### src/rtl/simon_pkg.sv
// Shared types and constants for the colour-sequence game blocks.
package simon_pkg;

    typedef logic [2:0] colour_t;

    localparam colour_t COLOUR_UNASSIGNED = 3'b100;
    localparam int      MAX_ROUNDS        = 32;
    localparam int      LED_W             = 4;

    typedef enum logic [2:0] {
        IDLE,
        ARM,
        ON,
        OFF,
        DONE
    } play_state_t;

endpackage

### src/rtl/sequence_player_colour_decoder.sv
// Combinational colour to one-hot LED decode; an unassigned colour (bit 2 set) gives a blank display.
module colour_decoder
    import simon_pkg::*;
(
    input  colour_t            colour,
    output logic [LED_W-1:0]   led
);

    always_comb begin
        led = '0;
        if (!colour[2]) begin
            case (colour[1:0])
                2'b00: led = 4'b0001;
                2'b01: led = 4'b0010;
                2'b10: led = 4'b0100;
                2'b11: led = 4'b1000;
            endcase
        end
    end

endmodule

### src/rtl/sequence_player.sv
// Plays a snapshot of the colour history, oldest first, paced by timer pulses.
// SEQ_PLAYER_GAP_EN inserts a blank OFF phase between consecutive colours.
//
// state | meaning
// IDLE  | waiting for start
// ARM   | timer reloaded, display blank until first pulse
// ON    | showing snapshot[idx]
// OFF   | blank gap between colours (SEQ_PLAYER_GAP_EN only)
// DONE  | one-cycle completion strobe
module sequence_player #(
    parameter int MAX_LEN = 32,
    parameter int LED_W   = 4
) (
    input  logic                    clk,
    input  logic                    reset,
    input  logic                    start,
    input  logic [5:0]              length,
    input  logic [MAX_LEN-1:0][2:0] segment,
    input  logic                    pulse,
    output logic                    timer_restart,
    output logic [LED_W-1:0]        led,
    output logic                    busy,
    output logic                    done
);

    import simon_pkg::*;

    localparam int IDX_W = $clog2(MAX_LEN);

    play_state_t              state, state_d;
    logic [IDX_W-1:0]         idx, idx_d, idx_load;
    colour_t [MAX_LEN-1:0]    snapshot, snapshot_d;
    logic                     unassigned_seen, unassigned_seen_d;
    logic                     restart_d;
    logic [5:0]               len_clamped;
    colour_t                  colour_next;
    logic [LED_W-1:0]         colour_led, led_d;

    assign len_clamped = (length > 6'(MAX_LEN)) ? 6'(MAX_LEN) : length;
    assign idx_load    = IDX_W'(len_clamped - 6'd1);

    always_comb begin
        state_d    = state;
        idx_d      = idx;
        snapshot_d = snapshot;
        restart_d  = 1'b0;
        case (state)
            IDLE: begin
                if (start) begin
                    if (length != 6'd0) begin
                        state_d    = ARM;
                        snapshot_d = segment;
                        idx_d      = idx_load;
                        restart_d  = 1'b1;
                    end else begin
                        state_d = DONE;
                    end
                end
            end
            ARM: begin
                if (pulse) state_d = ON;
            end
`ifdef SEQ_PLAYER_GAP_EN
            ON: begin
                if (pulse) state_d = OFF;
            end
            OFF: begin
                if (pulse) begin
                    if (idx == '0) begin
                        state_d = DONE;
                    end else begin
                        idx_d   = idx - 1'b1;
                        state_d = ON;
                    end
                end
            end
`else
            ON: begin
                if (pulse) begin
                    if (idx == '0) state_d = DONE;
                    else           idx_d   = idx - 1'b1;
                end
            end
`endif
            DONE:    state_d = IDLE;
            default: state_d = IDLE;
        endcase
    end

    // Decode from next-cycle state so the registered LED lines up with the state it belongs to.
    assign colour_next = snapshot_d[idx_d];

    colour_decoder u_colour_decoder (
        .colour (colour_next),
        .led    (colour_led)
    );

    assign led_d = (state_d == ON) ? colour_led : '0;

    assign unassigned_seen_d = ((state_d == ON) && colour_next[2])
                             | (unassigned_seen && !(state == IDLE && start));

    always_ff @(posedge clk) begin
        if (reset) begin
            state           <= IDLE;
            idx             <= '0;
            snapshot        <= {MAX_LEN{COLOUR_UNASSIGNED}};
            unassigned_seen <= 1'b0;
            led             <= '0;
            busy            <= 1'b0;
            done            <= 1'b0;
            timer_restart   <= 1'b0;
        end else begin
            state           <= state_d;
            idx             <= idx_d;
            snapshot        <= snapshot_d;
            unassigned_seen <= unassigned_seen_d;
            led             <= led_d;
            busy            <= (state_d != IDLE);
            done            <= (state_d == DONE);
            timer_restart   <= restart_d;
        end
    end

    // An unassigned slot on display must have raised the flag and blanked the LEDs.
    a_unassigned_blank : assert property (@(posedge clk) disable iff (reset)
        (state == ON && snapshot[idx][2]) |-> (unassigned_seen && led == '0));

endmodule

### config.mk
export PLATFORM = asap7
export DESIGN_NAME = sequence_player
export DESIGN_NICKNAME = d
export VERILOG_FILES = /design/src/rtl/simon_pkg.sv /design/src/rtl/sequence_player_colour_decoder.sv /design/src/rtl/sequence_player.sv
export SDC_FILE = /design/constraint.sdc
export NUM_CORES = 1
export LEC_CHECK = 0
export BUFFER_PORTS_ARGS = -buffer_cell BUFx2_ASAP7_75t_R
export CORE_MARGIN = 1
export CORE_UTILIZATION = 40
export CORNER = BC
export DETAILED_ROUTE_END_ITERATION = 10
export HOLD_SLACK_MARGIN = 6.0
export RECOVER_POWER = 50
export SLEW_MARGIN = 10
export SYNTH_ARGS = -nofsm -noshare
export SYNTH_HDL_FRONTEND = slang
export SYNTH_SLANG_ARGS = --single-unit
### constraint.sdc
# times in ps, capacitances in fF
create_clock -name clk -period 600 [get_ports clk]
set_input_delay 150 -clock clk [delete_from_list [all_inputs] [get_ports clk]]
set_output_delay 150 -clock clk [all_outputs]
set_load 2 [all_outputs]
==> flow_summary.ini, run 1 <==
[cts]
cts_resized = 0
htree_num_levels = 3
numCtsBuffers = 9
cts_tree = done
cts.sink_count = 110
clk_pin_slew_ps = 26
root_buffer = BUFx4
holdBufCountCts = 0
insertion_delay_ps = 55
cts_setup_buffers = 0
ctsLongestPathBuffers = 2

[sta]
tns_ps = 0
rsz0062_at_grt = false
period_needed_ps = 499.3
holdWs_ps = 40.82
hold_viol = 0
timing.fmax_mhz = 2003
drv_slew = 0
setup-violations-final = 0
tightest_slew_ps = 241.6
fin_skew_ps = 6.190
slew_headroom_pct = 24.51
period_share_pct = 83.21

[status]
outcome = completed

[drt]
wl_per_cell_um = 2.376
vias = 7085
drtIter0Drc = 204
ant_nets = 0
vias_per_cell = 7.735
wl_mm = 2.176
firstDrtPassIters = 4
wl_m4_um = 171
drcViolationCount = 0
wl_m2_um = 888
wl_m3_mm = 1.020

[yosys]
ys_seq_area_share_pct = 33.90
synth_cell_types = 37
synth_area_um2 = 94.61
synth_top_area_share_pct = 33.90
ys_seq_elements = 110
synth-main-ff-cell = DFFHQNx1
ys_top_cells_by_area = DFFHQNx1 34%, NAND2x1 7.6%, OA211x2 5.3%
async_flop_share_pct = 0
synth_top_area_cell = DFFHQNx1
syn_avg_cell_area_um2 = 0.1292
synth_warnings = 1
netlist_instances = 732
synth_fp_nets = 838

[floorplanning]
coreArea_um2 = 231.9
rows = 56
die_area_um2 = 302.0
fp.dieH_um = 17.38
top_level_ports = 113
initial_utilization_pct = 40.80
die_x_um = 17.38

[finish]
mostFrequentLayoutCell = BUFx2
drive_gt1_share_pct = 35.70
final_net_count = 905
syn2layout_area_growth_pct = 9.523
utilization_pct = 44.69
nFillCells = 1198
final_cell_mix = 118 x BUFx2, 110 x DFFHQNx1, 82 x NAND2x1, 44 x AND4x1, 43 x OA211x2
antennaDiodeCount = 0

[placed_design]
place_hpwl_mm = 1.525
io_buffers = 112
place_congestion = 0.5744

[setup_path]
startpoint_type = input pin
crit_arrival_ps = 541
path_cells = BUFx2, OR4x1, OA21x2, NAND2x1, BUFx2, AND4x1, OA31x2, AO21x1, AO21x1, AO21x1, AND4x1
critPathKind = in -> reg
cpMaxStageDelayCell = BUFx2
worst_ep_required_time_ps = 642
crit_path_frequent_cell = AO21x1
slowest_delay_ps = 74
worstPathMaxFanout = 44
critPathCaptureType = register
r2r_setup_slack_ps = 176
r2r_cells = 9

[grt]
grt_overflow_total = 0
grt_pass1_wl_mm = 3.382
grt_usage_pct = 8.649
grt_pass1_vias = 6616
grt_max_degree = 75

[pwr]
powerDensity_mw_per_mm2 = 7642
comb_power_share_pct = 38.8
seqPwrFrac_pct = 40.9
p_int_uw = 513.9
leakage_nw = 62.04
switching_power_uw = 277.9
vdd.ir_drop.worst_v = 0.001881
power.share.clock_pct = 20.3
switching_share_pct = 35.09

[hold_path]
worst_hold_path_type = reg -> reg
holdPathStages = 1

[job]
maxCapViolations = 0
-- cells by family (layout without fill, tap and decap cells) --
logic type,count (synthesis),count (layout),synth area share [%]
buf+inv,106,178,7.397
xor+xnor,3,3,0.5086
simple gates,306,306,31.24
compound gates,207,207,26.95
flops,110,110,33.90
-- state kept, by name, indices dropped and copies added (netlist names) --
signal and count:
done 1, busy 1, state 2, snapshot 96, idx 5, led 4, timer_restart 1
-- synth_stat cells (all sizes together) (3+ instances only) --
cell,instances
NAND3,20
NOR2,16
AO21,24
OA21,35
OR2,26
AND3,39
AND2,31
AO22,6
OAI21,28
OA31,3
NAND2,82
XNOR2,3
AND4,44
AO221,16
AOI21,17
OR3,32
NOR3,7
DFFHQN,110
AOI211,14
BUF,66
OR4,8
INV,40
OA211,43
AOI22,16
-- metal layers --
layer	track usage, %	vias up	share of wire [%]
M6	0	2	0
M1	-	2762	-
M2	20.62	3826	41
M3	16.59	406	47
M4	2.180	87	7.9
M7	0.2261	-	0.28
M5	2.752	2	4.0
-- per-stage QoR --
| step | instances | setup slack [ps] | area [um2] | power (mW) |
|---|---|---|---|---|
| 2_1_floorplan | 732 | 184.8 | 94.61 | 0.5973 |
| 3_3_place_gp | 900 | 102.9 | 102.0 | 0.6375 |
| 3_5_place_dp | 900 | 97.54 | 102.0 | 0.6401 |
| 4_1_cts | 916 | 159.7 | 104.0 | 0.7936 |
| 5_1_grt | 916 | 86.97 | 103.6 | 0.8164 |
| 6_report | 916 | 100.7 | 103.6 | 0.7918 |
-- area by class of cell --
class	instances	area, um2	share of cell area, %
multi-input combinational	516	55.54	53.60
clock buffer	10	1.152	1.112
tap	112	3.266	3.152
clock inverter	6	0.8311	0.8020
inverter	40	1.750	1.688
sequential	110	32.08	30.96
timing repair buffer	122	9.010	8.696
-- power by group through the flow --
stage / clock [mW] / sequential [mW] / combinational (mW)
after floorplan: 0 / 0.333 / 0.264
after global placement: 0 / 0.335 / 0.303
after detailed placement: 0 / 0.335 / 0.305
after CTS: 0.163 / 0.324 / 0.307
after global routing: 0.170 / 0.326 / 0.321
final: 0.161 / 0.324 / 0.307
-- worst paths after layout --
kind | to | startpoint
max | led[0] | length[0]
min | snapshot[75] | snapshot[75]
max reg2reg | led[2] | state[1]
min reg2reg | snapshot[75] | snapshot[75]
-- worst max-delay path: cells and delay by family --
family / cells / cell delay (ps)
buffers and inverters: 2 / 90
and+or+nand+nor: 4 / 172
AOI/OAI and AO/OA: 5 / 101
No activity file was read; power rests on OpenSTA's default activity.
==> run 2: changes to the inputs <==
clock period = 410 ps   (was 600 ps; I/O delays follow)
==> run 2 against run 1 <==
Compared with the run above: final cell count grew 2.4%; global-route usage increased by 0.29 points; total power rose by 50%; largest power group unchanged.
==> flow_summary.ini, run 2 (same netlist as run 1, synthesis figures left out) <==
[status]
outcome = completed

[cts]
cts.sink_count = 110
root_buffer = BUFx4
clk_pin_slew_ps = 23
numCtsBuffers = 9
htree_num_levels = 3
holdBufCountCts = 0
cts_resized = 0
ctsLongestPathBuffers = 2
cts_setup_buffers = 0
cts_tree = done
insertion_delay_ps = 52

[finish]
largest_reg_flops = 96
mostFrequentLayoutCell = BUFx2
utilization_pct = 45.79
final_net_count = 927
largest-register = snapshot
syn2layout_area_growth_pct = 12.22
final_cell_mix = 123 x BUFx2, 110 x DFFHQNx1, 82 x NAND2x1, 44 x AND4x1, 43 x OA211x2
antennaDiodeCount = 0
nFillCells = 1244
reg_top3 = snapshot: 96 flops, idx: 5 flops, led: 4 flops
drive_gt1_share_pct = 37.29

[floorplanning]
die_x_um = 17.38
top_level_ports = 113
die_area_um2 = 302.0
rows = 56
coreArea_um2 = 231.9
fp.dieH_um = 17.38
initial_utilization_pct = 40.80

[setup_path]
critPathKind = in -> reg
worst_ep_required_time_ps = 453
r2r-end = led[0]
worstPathMaxFanout = 30
r2r_cells = 12
crit_arrival_ps = 411
crit_path_start = length[1]
r2r_start = state[1]
critPathCapture = led[3]
critPathCaptureType = register
startpoint_type = input pin
r2r_setup_slack_ps = 44

[sta]
fin_skew_ps = 3.908
hold_viol = 0
slew_headroom_pct = 64.02
period_share_pct = 89.73
rsz0062_at_grt = false
tns_ps = 0
period_needed_ps = 367.9
drv_slew = 0
timing.fmax_mhz = 2718
setup-violations-final = 0
tightest_slew_ps = 115.1

[placed_design]
place_congestion = 0.5812
place_hpwl_mm = 1.669
io_buffers = 112

[job]
maxCapViolations = 0

[pwr]
leakage_nw = 64.46
vdd.ir_drop.worst_v = 0.003491
powerDensity_mw_per_mm2 = 11150
power_mw = 1.184

[hold_path]
worst_hold_path_type = reg -> reg

[drt]
wl_mm = 2.239
drcViolationCount = 0
vias_per_cell = 7.661
ant_nets = 0
vias = 7186
firstDrtPassIters = 4
wl_per_cell_um = 2.387
drtIter0Drc = 113

[grt]
grt_pass1_vias = 6892
grt_pass1_wl_mm = 3.491
grt_usage_pct = 8.943
grt_max_degree = 76
grt_overflow_total = 0
run 2: cell types whose count changed in the layout (fill, tap and decap cells not counted), sizes merged:
cell,delta
INV,-3
BUF,+25
run 2: worst min path at each step:
stage / start / to / depth (start not counted)
4_1_cts: snapshot[75] / snapshot[75] / 1
2_1_floorplan: snapshot[51] / snapshot[51] / 1
6_report: snapshot[57] / snapshot[57] / 1
5_1_grt: snapshot[57] / snapshot[57] / 1
3_3_place_gp: snapshot[81] / snapshot[81] / 1
3_5_place_dp: snapshot[57] / snapshot[57] / 1
run 2: metrics by stage:
step | setup slack (ps) | hold slack, ps | cell area (um2) | instances
after floorplan | 42.30 | 38.40 | 94.61 | 732
after global placement | 17.82 | 39.53 | 104.3 | 922
after detailed placement | 14.31 | 39.65 | 104.3 | 922
after CTS | 73.45 | 40.80 | 106.5 | 938
after global routing | 35.34 | 41.87 | 106.2 | 938
final | 42.13 | 40.66 | 106.2 | 938
run 2: metal layers:
layer	up-vias	routed length, um	GRT usage [%]
M1	2806	-	-
M2	3903	882	20.91
M3	406	1090	17.71
M4	71	200	2.958
M5	0	65	1.987
M6	0	0	0
M7	-	0	0
run 2: report_power, final:
part	switching (mW)	internal (mW)
registers	0.0186	0.455
clock network	0.140	0.113
logic	0.240	0.218
total	0.399	0.785
run 2: worst max-delay path, stage by stage:
cell and delay [ps]:
BUFx2 15, OR4x1 40, OA21x2 27, NAND2x1 28, BUFx2 55, NOR2x1 27, OA21x2 24, OA21x2 17
OR4x1 31, AOI21x1 11, OA211x2 20
run 2: layout make-up:
type                            count  area [um2]  share of cell area (%)
Clock buffer                       13       1.735                   1.634
Clock inverter                      3      0.4666                  0.4394
Inverter                           40       1.764                   1.662
Multi-Input combinational cell    516       55.51                   52.28
Sequential cell                   110       32.08                   30.21
Tap cell                          112       3.266                   3.076
Timing Repair Buffer              144       11.36                   10.70
==> run 3: changes to the inputs <==
SYNTH_HIERARCHICAL = 1   (was default)
SYNTH_MINIMUM_KEEP_SIZE = 0   (was default)
==> run 3 against run 2 <==
Compared with the run above: register-to-register slack about the same; sequential power decreased by 2%; core utilization up 2.2 points; global-route usage is 0.23 points lower; total power is 3.7% lower; critical path depth is 4 higher; routed wire length down 5.5%; fmax shrank 2.2%; clock power is 17% lower; die area fell by 2.7%; sequential share of layout area shrank 0.35 points; critical endpoint is now led[0].
==> flow_summary.ini, run 3 <==
[sta]
hold_viol = 0
fin_ws_ps = 33.69
fin_skew_ps = 3.382
slew_headroom_pct = 47.17
tightest_slew_ps = 169.1
holdWs_ps = 45.28
rsz0062_at_grt = false
drv_slew = 0
period_needed_ps = 376.3
setup-violations-final = 0
period_share_pct = 91.78
timing.fmax_mhz = 2657
tns_ps = 0

[hold_path]
worst_hold_path_type = reg -> reg

[finish]
antennaDiodeCount = 0
syn2layout_area_growth_pct = 17.14
mostFrequentLayoutCell = BUFx2
stdcell_count = 1011
final_net_count = 1003
final_cell_mix = 133 x BUFx2, 110 x DFFHQNx1, 107 x AO21x1, 65 x OA211x2, 61 x NAND2x1
largest-register = snapshot
largest_reg_flops = 96
utilization_pct = 48.02
reg_top3 = snapshot: 96 flops, idx: 5 flops, led: 4 flops
fin_area_um2 = 107.4
drive_gt1_share_pct = 45.28

[setup_path]
critPathKind = in -> reg
path_cells = BUFx2, OR4x1, BUFx2, OAI21x1, BUFx2, BUFx2, OA21x2, OA22x2, BUFx3, NAND2x1, OA33x2, OA211x2, OR3x1, INVx2, AND2x2
startpoint_type = input pin
cpLargestDelayFamily = buffers and inverters
critPathCaptureType = register
crit_path_frequent_cell = BUFx2
slowest_delay_ps = 36
path_buf_inv = 6
worstPathMaxFanout = 18
crit_arrival_ps = 418
worst_ep_required_time_ps = 452
cpMaxStageDelayCell = BUFx2
r2r_setup_slack_ps = 43

[floorplanning]
fp.dieH_um = 17.14
rows = 55
die_x_um = 17.14
initial_utilization_pct = 40.99
top_level_ports = 113
coreArea_um2 = 223.7
die_area_um2 = 293.8

[placed_design]
io_buffers = 112
placed_area_um2 = 106.5
place_worst_setup_slack_ps = 0.9741
place_hpwl_mm = 1.646
place_congestion = 0.5905
dp_cells = 996

[yosys]
synth_warnings = 33
synthTopCellsByCount = 110 x DFFHQNx1, 107 x AO21x1, 65 x OA211x2, 61 x NAND2x1, 55 x NOR2x1
synth_fp_nets = 854
netlist_instances = 748
async_flop_share_pct = 0
synth_top_area_cell = DFFHQNx1
ys_seq_elements = 110
ys_seq_area_share_pct = 34.98
synth_top_area_share_pct = 34.98
synth_cell_types = 38
ys_top_cells_by_area = DFFHQNx1 35%, AO21x1 10%, OA211x2 8.3%
synth_area_um2 = 91.71
synth.most_common_cell = DFFHQNx1
syn_avg_cell_area_um2 = 0.1226
synth-main-ff-cell = DFFHQNx1

[cts]
cts_setup_buffers = 0
cts_resized = 0
holdBufCountCts = 0
root_buffer = BUFx4
ctsLongestPathBuffers = 2
numCtsBuffers = 9
cts.sink_count = 110
htree_num_levels = 3
insertion_delay_ps = 51
clk_pin_slew_ps = 23
cts_tree = done

[drt]
drcViolationCount = 0
wl_m3_um = 980
wl_m4_um = 159
wl_per_cell_um = 2.092
firstDrtPassIters = 3
wl_m2_um = 887
wl_mm = 2.115
ant_nets = 0
vias_per_cell = 6.998
drtIter0Drc = 196
vias = 7075

[pwr]
power_mw = 1.140
vdd.ir_drop.worst_v = 0.002434
comb_power_share_pct = 41.1
power.share.clock_pct = 18.3
switching_share_pct = 32.41
powerDensity_mw_per_mm2 = 10610
p_int_uw = 770.4
seqPwrFrac_pct = 40.6
switching_power_uw = 369.5
leakage_nw = 67.68

[grt]
grt_usage_pct = 8.716
grt_pass1_wl_mm = 3.347
grt_overflow_total = 0
grt_pass1_vias = 6810
grt_max_degree = 59

[status]
outcome = completed

[job]
maxCapViolations = 0
==> run 3: cell types whose count changed after synthesis, moves of 17 or more <==
cell and change:
NAND2x1 -21, OAI21x1 -24, OA211x2 +22, NAND3x1 -17, AND4x1 -32, AO21x1 +85
NOR2x1 +39
==> run 3: area by class of cell <==
type,instances,area (um2)
clock buffers,12,1.268
clock inverters,3,0.2187
fillers,1180,116.3
inverters,56,2.479
multi-input cells,523,52.18
flip-flops and latches,110,32.08
well taps,110,3.208
repair buffers,197,15.99
==> run 3: path summary, 6_finish.rpt <==
path,start,to,cells past startpoint
max,length[0],led[0],15
min,snapshot[70],snapshot[70],2
max reg2reg,done,led[0],13
min reg2reg,snapshot[70],snapshot[70],2
==> run 3: worst min-delay path, stage by stage (launching register included) <==
cell,delay (ps)
DFFHQNx1,39
NAND2x1,8
AND3x1,12
==> run 3: logic make-up (layout without fill, tap and decap cells) <==
logic type,after synthesis,after routing,synth area share [%]
simple gates,274,274,27.03
xor+xnor,5,5,0.8744
flops,110,110,34.98
compound gates,244,244,29.00
buf+inv,115,268,8.124
==> run 3: power groups by stage <==
stage | Combinational, mW | Clock (mW) | Sequential (mW)
floorplan | 0.362 | 0 | 0.478
global placement | 0.469 | 0 | 0.479
detailed placement | 0.472 | 0 | 0.479
CTS | 0.473 | 0.212 | 0.463
global route | 0.487 | 0.222 | 0.465
finish | 0.468 | 0.209 | 0.463
==> run 3: per-layer routing <==
metal  vias to the layer above  track usage, %  share of wire, %
M1                        2869               -                 -
M2                        3767           20.59                42
M3                         366           16.66                46
M4                          73           2.269               7.5
M5                           0           3.107               4.2
M6                           0               0                 0
M7                           -               0                 0
